## config.mk

```make
export PLATFORM = ihp-sg13g2
export DESIGN_NAME = clause_eval_lane
export DESIGN_NICKNAME = d
export VERILOG_FILES = /design/src/rtl/sat_pkg.sv /design/src/rtl/clause_eval_lane.sv
export SDC_FILE = /design/constraint.sdc
export NUM_CORES = 1
export LEC_CHECK = 0
export BUFFER_PORTS_ARGS = -buffer_cell sg13g2_buf_2
export CAP_MARGIN = 30
export CORE_AREA = 18 18 183 186
export DETAILED_ROUTE_END_ITERATION = 8
export DIE_AREA = 0 0 201 204
export PLACE_DENSITY = 0.7
export SLEW_MARGIN = 20
export SYNTH_ARGS = -nofsm -noshare
export SYNTH_HDL_FRONTEND = slang
export SYNTH_SLANG_ARGS = --single-unit
```

## constraint.sdc

```tcl
create_clock -name vclk -period 4.2
set_input_delay 0.21 -clock vclk [all_inputs]
set_output_delay 0.21 -clock vclk [all_outputs]
set_load 0.02 [all_outputs]
```

## src/rtl/sat_pkg.sv

```systemverilog
// ============================================================================
// Package     : sat_pkg
// Description : Shared widths, literal layout and checker state encoding for
//               the clause checker.
// Revision    : 1.0 - initial release
// ============================================================================
`default_nettype none

package sat_pkg;

  // Variable id width the literal_t view is laid out for.
  localparam int unsigned DEF_VAR_ID_BITS = 8;

  // Literal width: a negation flag above the variable id.
  function automatic int unsigned lit_w(input int unsigned var_id_bits);
    return var_id_bits + 1;
  endfunction

  // Clause width: literals packed side by side, literal 0 in the LSBs.
  function automatic int unsigned clause_w(input int unsigned var_id_bits,
                                           input int unsigned num_vars);
    return lit_w(var_id_bits) * num_vars;
  endfunction

  // One literal as stored in the clause memory.
  typedef struct packed {
    logic                       neg;
    logic [DEF_VAR_ID_BITS-1:0] var_id;
  } literal_t;

  // Checker sweep control states.
  typedef enum logic [2:0] {
    IDLE  = 3'd0,
    SYNC  = 3'd1,
    SWEEP = 3'd2,
    DRAIN = 3'd3,
    DONE  = 3'd4
  } chk_state_t;

endpackage

`default_nettype wire

```

## src/rtl/clause_eval_lane.sv

```systemverilog
// ============================================================================
// Module      : clause_eval_lane
// Description : Combinational evaluation of one clause against the latched
//               assignment. Variable id 0 marks a padding literal that is
//               never true.
// Revision    : 1.0 - initial release
// ============================================================================
`default_nettype none

module clause_eval_lane
  import sat_pkg::*;
#(
  parameter int VAR_ID_BITS         = 8,
  parameter int NUM_VARS_PER_CLAUSE = 3,
  localparam int LW = lit_w(VAR_ID_BITS),
  localparam int CW = clause_w(VAR_ID_BITS, NUM_VARS_PER_CLAUSE)
) (
  input  logic [CW-1:0]             i_clause,
  input  logic [2**VAR_ID_BITS-1:0] i_assignment,
  output logic                      o_unsat
);

  logic w_any_true;

  // A clause holds as soon as one of its non-padding literals is true.
  always_comb begin
    w_any_true = 1'b0;
    for (int j = 0; j < NUM_VARS_PER_CLAUSE; j++) begin
      if ((i_clause[j*LW +: VAR_ID_BITS] != '0) &&
          (i_assignment[i_clause[j*LW +: VAR_ID_BITS]] ^ i_clause[j*LW + VAR_ID_BITS])) begin
        w_any_true = 1'b1;
      end
    end
  end

  assign o_unsat = ~w_any_true;

endmodule

`default_nettype wire

```

# Word-level counts from Yosys, hierarchy flattened
# Index checks and enable logic that the tools add are counted.
dict set report op_classes {
  order_cmp 3
  n_mux 9
  n_bitwise 4
  reduce_logical 6
}
# cell count
set op_table {}
lappend op_table {{8-bit by 9-bit less-than comparator with 1-bit output, second input constant} 3}
lappend op_table {{1-bit binary-select mux with 8-bit select} 3}
lappend op_table {{8-bit nonzero test} 3}
lappend op_table {{1-bit 2-to-1 mux} 6}
lappend op_table {{1-bit logical AND} 3}
lappend op_table {{1-bit bitwise XOR} 3}
lappend op_table {{1-bit inverter} 1}
dict set report word_totals {
  regBits 0
  inputBits 283
  wordCells 22
}

# Longest topological paths before layout
# Gate-level depths: netlist (run 1).
dict set report depth {
  word_depth 8
  ltp_mapped 12
}

# Least setup slack after synthesis (run 1)
# OpenSTA, ideal clock, no wires.
dict set report synth_timing {
  path_kind {input port to output port}
  start {input port i_clause[11]}
  end {output port o_unsat}
  t_arrival_ns 1.539
  path_slack_ns 2.451
  cell_stages 10
  n_path_buf 3
  path_cell_list {buf_8 buf_8 buf_4 mux4_1 a221oi_1 and4_1 a22oi_1 xor2_1 a22oi_1 and4_1}
}
dict set report synth_via {
  elab_chain_len 7
  word_cells_on_any_way 8
  cone_classes {mux: 4; bitwise: 2; reduce/logical: 2}
}
# element line
set synth_rtl {}
lappend synth_rtl {{from (decl)} clause_eval_lane.sv:18} ;# input logic [CW-1:0] i_clause,
lappend synth_rtl {{1-bit binary-select mux with 8-bit select} clause_eval_lane.sv:30} ;# (i_assignment[i_clause[j*LW +: VAR_ID_BITS]] ^ i_clause[j*LW + VAR_ID_BITS])) begin
lappend synth_rtl {{1-bit 2-to-1 mux (not written as such)} clause_eval_lane.sv:30}
lappend synth_rtl {{1-bit bitwise XOR} clause_eval_lane.sv:30}
lappend synth_rtl {{1-bit logical AND *} clause_eval_lane.sv:29} ;# if ((i_clause[j*LW +: VAR_ID_BITS] != '0) &&
lappend synth_rtl {{1-bit 2-to-1 mux * (2 in series)} clause_eval_lane.sv:29}
lappend synth_rtl {{1-bit inverter *} clause_eval_lane.sv:36} ;# assign o_unsat = ~w_any_true;
lappend synth_rtl {{to (decl)} clause_eval_lane.sv:20} ;# output logic o_unsat
# Mark *: on every way between the ends. The rest lies on a longest branch, timed or not. The select of a mux whose other input is x is not followed.

# Final worst setup path (run 1)
dict set report layout_timing {
  start {input port i_clause[18]}
  end {output port o_unsat}
}
dict set report layout_via {
  elab_chain_len 6
  word_cells_on_any_way 7
  cone_classes {mux: 3; bitwise: 2; reduce/logical: 2}
}
# element line
set layout_rtl {}
lappend layout_rtl {{1-bit binary-select mux with 8-bit select} clause_eval_lane.sv:30}
lappend layout_rtl {{1-bit 2-to-1 mux (not written as such)} clause_eval_lane.sv:30}
lappend layout_rtl {{1-bit bitwise XOR} clause_eval_lane.sv:30}
lappend layout_rtl {{1-bit logical AND *} clause_eval_lane.sv:29}
lappend layout_rtl {{1-bit 2-to-1 mux *} clause_eval_lane.sv:29}
lappend layout_rtl {{1-bit inverter *} clause_eval_lane.sv:36}
# Marks and branches as above.

==> results of run 1 <==
-- layer usage --
layer	track usage [%]	vias up	routed length [um]
Metal3	18.6	333	17200
Metal2	31.8	3432	21300
Metal5	0	-	55
Metal4	0.126	6	2220
Metal1	-	3420	-
-- layout make-up --
type / instances / area (um^2) / share of cell area [%]
Multi-Input combinational cell: 523 / 10800 / 76.3
Timing Repair Buffer: 379 / 3270 / 23.2
Inverter: 13 / 76.2 / 0.540
-- cells by family after synthesis --
family,after synthesis
mux,244
compound gates,94
simple gates,181
buf+inv,93
xor+xnor,4
-- how the worst max path moves through the flow --
stage                     cells past startpoint      end  slack (ps)
after detailed placement                     16  o_unsat        1540
final                                        16  o_unsat        1500
after CTS                                    16  o_unsat        1540
after global placement                       14  o_unsat        1580
after global routing                         16  o_unsat        1290
after floorplan                              10  o_unsat        2450
-- per-stage QoR --
step / area (um^2) / setup WS (ps) / power (mW)
6_report: 14100 / 1500 / 0.644
5_1_grt: 14100 / 1290 / 0.677
4_1_cts: 14100 / 1540 / 0.634
3_5_place_dp: 14100 / 1540 / 0.630
3_3_place_gp: 14100 / 1580 / 0.626
2_1_floorplan: 12000 / 2450 / 0.438
-- power by group through the flow --
stage          sequential, mW  clock (mW)  combinational, mW
5_1_grt                     0           0              0.677
2_1_floorplan               0           0              0.438
3_3_place_gp                0           0              0.626
4_1_cts                     0           0              0.634
3_5_place_dp                0           0              0.630
-- layout by cell type, fill, tap and decap left out, types with 13 or more instances in the layout --
cell type,instances
mux2_1,62
nor2b_1,13
nand3_1,19
a221oi_1,18
buf_1,90
nand2b_1,18
buf_2,289
a22oi_1,27
nor2_1,28
o21ai_1,24
nor3_1,25
nand2_1,28
nand4_1,16
a21oi_1,20
mux4_1,182
==> results.cfg, run 1 <==
[run_status]
outcome = completed

[logic_synthesis]
synth_cells = 616
yosysWarnings = 0
synthSimpleGateAreaFrac_pct = 13.6
ys_seq_area_share_pct = 0
synthMuxAreaShare_pct = 66.9
yosysUniqueCellTypes = 32
yosys-top-cells-area = mux4_1 (58%), mux2_1 (9.3%), buf_8 (5.1%)
synth_top_area_share_pct = 57.6
yosysMostFrequentCell = mux4_1
syn-num-nets = 899
synthXorXnorAreaFrac_pct = 0.482
synth_area_um2 = 12000
synth_compound_area_share_pct = 8.45
avgSynthCellArea_um2 = 19.5
synthTopCellsByCount = mux4_1 (182), mux2_1 (62), buf_2 (28), nand2_1 (28), nor2_1 (28)
synth_comb_area_leader = multiplexers
yosys.area.top_type = mux4_1

[layout]
layout.cells.non_filler = 915
layout-drive-gt1-share_pct = 32.1
n_sequential_cell = 0
seq_area_um2 = 0
num-fill-cells = 1569
fin_util_pct = 51.6
n_clock_buffer = 0
nets = 1200
area_growth_syn_to_layout_pct = 17.3
diodes = 0

[worst_setup_path]
path_cells = buf_2 -> buf_2 -> buf_1 -> buf_1 -> buf_1 -> buf_1 -> nand2b_1 -> o21ai_1 -> nor3_1 -> nor3_1 -> a22oi_1 -> nor2_1 -> o21ai_1 -> nand3b_1 -> and4_1 -> buf_2
crit_path_frequent_cell = buf_1
cp-start-kind = input port
slowest_delay_ps = 230
critPathKind = input port to primary output
cp_max_fo = 8
arrival_ps = 2490
cp-end-kind = primary output
crit_path_top_delay_cell = buf_1
cp.buffers_inverters = 7
cp.required_ps = 3990
critPathTopFamily = buffers and inverters
timing.critical_path.from = i_clause[18]

[global_routing]
antenna_found_initial = 0
grt_use_total_pct = 12.3
grt_pass1_wl_um = 57500
grt_max_degree = 9
grt.overflow.total = 0
grt_pass1_vias = 7333

[power]
leakagePower_nw = 920
ir_drop_mv = 0.841
swShare_pct = 44.0
powerComb_uw = 644
power.density_nw_per_um2 = 45.6
p_sw_uw = 283
powerSeq_uw = 0
intPower_uw = 360
power.group.top = combinational logic
p_comb_share_pct = 99.9
seq_power_share_pct = 0

[route]
ant_nets = 0
via_count = 7191
drc = 0
post_drt_wl_per_cell_um = 44.5
vias_per_cell = 7.86
drtIter0Drc = 516
first_pass_iters = 4
wl_um = 40700

[flow_run]
drv_cap = 0

[cts]
ctsResizeCount = 0
ctsHoldBuffers = 0
post-cts-setup-buffers = 0

[die]
die_w_um = 201
ioPinCount = 284
die_h_um = 204
start_util_pct = 44.0
die_area_um2 = 41000
coreArea_um2 = 27400
num_rows = 44
nWellTaps = 0

[timing]
tightest_slew_ps = 436
drv_fanout = 0
final_hold_viol_count = 0
rsz0062_at_grt = false
fin_setup_tns_ps = 0
min_period_over_period_pct = 64.2
fmax_mhz = 371
slew_headroom_pct = 82.6
layout_min_cycle_time_ps = 2700
final-setup-viol-count = 0
drv_slew = 0
hold-worst-slack_ps = 776

[worst_hold_path]
hold_path_depth = 4
hold_class = input port to primary output
min-delay-start = i_clause[16]
hold_end = o_unsat

[placed_design]
io_buffers = 284
place_hpwl_um = 35500
place_congestion = 0.605
dp_cells = 915
(Power assumes the default switching activity.)
==> run 2: changes to the inputs <==
==> constraint.sdc (replaced) <==
create_clock -name vclk -period 2.8
set_input_delay 0.14 -clock vclk [all_inputs]
set_output_delay 0.14 -clock vclk [all_outputs]
set_load 0.02 [all_outputs]
==> run 2 against run 1 <==
Against the previous run: critical path type unchanged; total power increased by 51%; global-route usage is 0.18 points higher; critical path depth fell by 5; first-iteration DRC count up 1.6%; setup slack worse by 940 ps; clock-buffer cell count unchanged; non-clock buffer count grew 10; die area is the same.
==> results.cfg, run 2 (synthesis results as in run 1) <==
[run_status]
outcome = completed

[route]
vias_per_cell = 7.69
first_pass_iters = 4
via_count = 7117
metal2Wirelength_um = 21800
drtIter0Drc = 524
drc = 0
dr_wl_metal3_um = 17600
wl_metal4_um = 1700
wl_um = 41100
post_drt_wl_per_cell_um = 44.4
ant_nets = 0

[worst_setup_path]
cp.buffers_inverters = 3
critPathTopFamily = buffers and inverters
slowest_delay_ps = 350
cp_max_fo = 7
critPathKind = input port to primary output
crit_path_top_delay_cell = buf_1
cp-end-kind = primary output
cp.required_ps = 2660
crit_cells = 11
path_cells = buf_2 -> buf_1 -> mux4_1 -> mux4_1 -> a22oi_1 -> nand4_1 -> o21ai_1 -> xnor2_1 -> a22oi_1 -> and4_1 -> buf_2
arrival_ps = 2100
cp-start-kind = input port

[worst_hold_path]
hold_path_depth = 4
hold_class = input port to primary output

[layout]
n_sequential_cell = 0
n_clock_buffer = 0
seq_area_um2 = 0
layout-drive-gt1-share_pct = 33.0
diodes = 0
area_growth_syn_to_layout_pct = 18.1
nets = 1210
final_cell_mix = buf_2 (299), mux4_1 (182), buf_1 (89), mux2_1 (62)
layout.cells.non_filler = 925
layout_commonest_cell = buf_2

[timing]
fmax_mhz = 447
layout_min_cycle_time_ps = 2240
final-setup-viol-count = 0
drv_fanout = 0
fin_setup_tns_ps = 0
rsz0062_at_grt = false
final_hold_viol_count = 0
slew_headroom_pct = 80.1
worst_slack_ps = 561
drv_slew = 0
tightest_slew_ps = 499
min_period_over_period_pct = 80.0

[global_routing]
grt_max_degree = 9
grt_pass1_wl_um = 58200
grt_use_total_pct = 12.5
grt.overflow.total = 0
antenna_found_initial = 0
grt_pass1_vias = 7350

[cts]
ctsResizeCount = 0
post-cts-setup-buffers = 0
ctsHoldBuffers = 0

[power]
swShare_pct = 44.1
power.group.top = combinational logic
leakagePower_nw = 909
intPower_uw = 543
powerComb_uw = 973
p_comb_share_pct = 99.9
powerSeq_uw = 0
ir_drop_mv = 0.817
power.density_nw_per_um2 = 68.5
p_sw_uw = 429
seq_power_share_pct = 0

[placed_design]
dp_cells = 925
place_hpwl_um = 35900
io_buffers = 284
place_congestion = 0.604
post-place-ws_ps = 595

[die]
ioPinCount = 284
num_rows = 44
coreArea_um2 = 27400
nWellTaps = 0
die_area_um2 = 41000
die_w_um = 201
die_h_um = 204
start_util_pct = 44.0

[flow_run]
drv_cap = 0
[run 2: cell types whose count changed in the layout (fill, tap and decap cells not counted), sizes merged]
cell	before	now
buf	379	389
[run 2: layout make-up]
class                      instances  area [um^2]
fill                            1589        13200
multi-input combinational        523        10800
timing repair buffer             389         3370
inverter                          13         76.2
[run 2: per-layer routing]
layer / up-vias / GRT usage [%] / share of wire, %
Metal1: 3438 / - / -
Metal2: 3394 / 31.8 / 53
Metal3: 283 / 19.2 / 43
Metal4: 2 / 0.221 / 4.1
Metal5: - / 0 / 0.080
[run 2: power by group through the flow]
stage	Combinational, mW	Clock [mW]	Sequential [mW]
floorplan	0.657	0	0
global placement	0.945	0	0
detailed placement	0.951	0	0
CTS	0.955	0	0
global route	1.02	0	0
[run 2: final timing paths]
kind                startpoint  endpoint  slack, ps
hold / removal    i_clause[16]   o_unsat        630
setup / recovery   i_clause[2]   o_unsat        560
[run 2: stage by stage]
step | total power [mW] | hold WS [ps] | cell area [um^2] | util (%)
6_report | 0.973 | 630 | 14200 | 51.9
5_1_grt | 1.02 | 638 | 14200 | 51.9
4_1_cts | 0.955 | 624 | 14200 | 51.9
3_5_place_dp | 0.951 | 624 | 14200 | 51.9
3_3_place_gp | 0.945 | 624 | 14200 | 51.9
2_1_floorplan | 0.657 | 453 | 12000 | -
==> run 3: changes to the inputs <==
==> constraint.sdc (replaced) <==
create_clock -name vclk -period 2.1
set_input_delay 0.105 -clock vclk [all_inputs]
set_output_delay 0.105 -clock vclk [all_outputs]
set_load 0.02 [all_outputs]
==> run 3 against run 2 <==
Against the previous run: routed wire length rose by 1.8%; largest cell class unchanged; global-route usage increased by 0.22 points; sequential share of layout area did not move; final area grew 3.7%; non-clock buffer count grew 18; utilization is 1.9 points higher; total power rose by 38%; first-iteration DRC count is 13% higher; clock-buffer cell count is the same; highest routed layer unchanged.
==> results.cfg, run 3 (synthesis results as in run 1) <==
[worst_setup_path]
cp.required_ps = 2000
cp-end-kind = primary output
critPathKind = input port to primary output
arrival_ps = 1830
critPathTopFamily = buffers and inverters
slowest_delay_ps = 170
cp-start-kind = input port
cp_max_fo = 8
crit_path_top_delay_cell = and4_1
path_cells = buf_4 -> buf_8 -> buf_2 -> buf_4 -> mux4_1 -> mux4_1 -> nand2b_1 -> nand4_1 -> a21o_1 -> o21ai_1 -> or2_1 -> and4_1 -> buf_2
cp.buffers_inverters = 5

[timing]
min_period_over_period_pct = 92.0
slew_headroom_pct = 85.0
fmax_mhz = 518
layout_min_cycle_time_ps = 1930
final-setup-viol-count = 0
rsz0062_at_grt = false
final_hold_viol_count = 0
drv_fanout = 0
tightest_slew_ps = 376
drv_slew = 0

[layout]
final_cell_mix = buf_2 (319), mux4_1 (182), mux2_1 (62), buf_1 (62)
layout-drive-gt1-share_pct = 37.1
n_clock_buffer = 0
multiInputGateArea_um2 = 10800
n_sequential_cell = 0
layout_commonest_cell = buf_2
area_growth_syn_to_layout_pct = 22.4
seq_area_um2 = 0
num-fill-cells = 1587
fin_util_pct = 53.8
design_area_um2 = 14700
nets = 1228
diodes = 0

[placed_design]
place_hpwl_um = 36700
io_buffers = 284
postPlaceCellArea_um2 = 14700
place_congestion = 0.603

[route]
drc = 0
dr_wl_metal3_um = 17700
post_drt_wl_per_cell_um = 44.4
wl_um = 41800
first_pass_iters = 5
wl_metal4_um = 2840
metal2Wirelength_um = 21300
drtIter0Drc = 593
ant_nets = 0
via_count = 7323
vias_per_cell = 7.77

[cts]
ctsHoldBuffers = 0

[power]
leakagePower_nw = 886
p_sw_uw = 580
powerSeq_uw = 0
power.group.top = combinational logic
powerComb_mw = 1.34
p_comb_share_pct = 99.9
swShare_pct = 43.2
ir_drop_mv = 0.750
intPower_uw = 760
power.density_nw_per_um2 = 91.0
seq_power_share_pct = 0

[global_routing]
grt_max_degree = 9
grt_use_total_pct = 12.7
antenna_found_initial = 0
grt_pass1_wl_um = 59100
grt_pass1_vias = 7422
grt.overflow.total = 0

[flow_run]
drv_cap = 0

[worst_hold_path]
hold_end = o_unsat
hold_class = input port to primary output
hold_path_depth = 4
min-delay-start = i_clause[16]

[die]
ioPinCount = 284
nWellTaps = 0
die_area_um2 = 41000
die_w_um = 201
start_util_pct = 44.0
num_rows = 44
coreArea_um2 = 27400
die_h_um = 204

[run_status]
outcome = completed
## run 3: cell count changes in the layout (fill, tap and decap cells not counted), sizes merged
| cell | before | now |
|---|---|---|
| buf | 389 | 407 |
## run 3: tightest hold or removal path, stage by stage
cell and delay (ps):
buf_2 60, a22oi_1 70, and4_1 110, buf_2 100
## run 3: power by group through the flow
stage                     registers (mW)  logic (mW)  clock network, mW
after floorplan                        0       0.876                  0
after global placement                 0        1.30                  0
after detailed placement               0        1.31                  0
after CTS                              0        1.32                  0
after global routing                   0        1.41                  0
## run 3: area by class of cell
cell class,count,area share (%)
Multi-Input combinational cell,523,73.1
Timing Repair Buffer,407,26.4
Inverter,13,0.517
## run 3: worst max-delay path by stage
stage | slack, ps | from | cells after the start | endpoint
after floorplan | 560 | i_clause[11] | 10 | o_unsat
after global placement | 200 | i_clause[9] | 13 | o_unsat
after detailed placement | -30 | i_clause[20] | 13 | o_unsat
after CTS | 80 | i_clause[20] | 13 | o_unsat
after global routing | 60 | i_clause[20] | 13 | o_unsat
final | 170 | i_clause[20] | 13 | o_unsat
## run 3: what timing repair did
| item | in CTS | in global routing |
|---|---|---|
| cloned | 0 | 0 |
| gates resized for setup | 1 | 1 |
| endpoints found under the setup margin | 1 | 1 |
| setup buffers | 0 | 0 |
## run 3: stage by stage
step / power [mW] / hold WS, ps / std cells / TNS [ps] / worst slack, ps
6_report: 1.34 / 558 / 943 / 0 / 168
5_1_grt: 1.41 / 576 / 943 / 0 / 64.8
4_1_cts: 1.32 / 567 / 943 / 0 / 84.9
3_5_place_dp: 1.31 / 566 / 943 / -34.0 / -34.0
3_3_place_gp: 1.30 / 569 / 942 / 0 / 204
2_1_floorplan: 0.876 / 383 / 616 / 0 / 561
## run 3: per-layer routing
layer / vias to the layer above / track usage (%) / part of all wire, %
Metal1: 3476 / - / -
Metal2: 3481 / 32.0 / 51
Metal3: 364 / 19.2 / 42
Metal4: 2 / 0.959 / 6.8
Metal5: - / 0 / 0.038
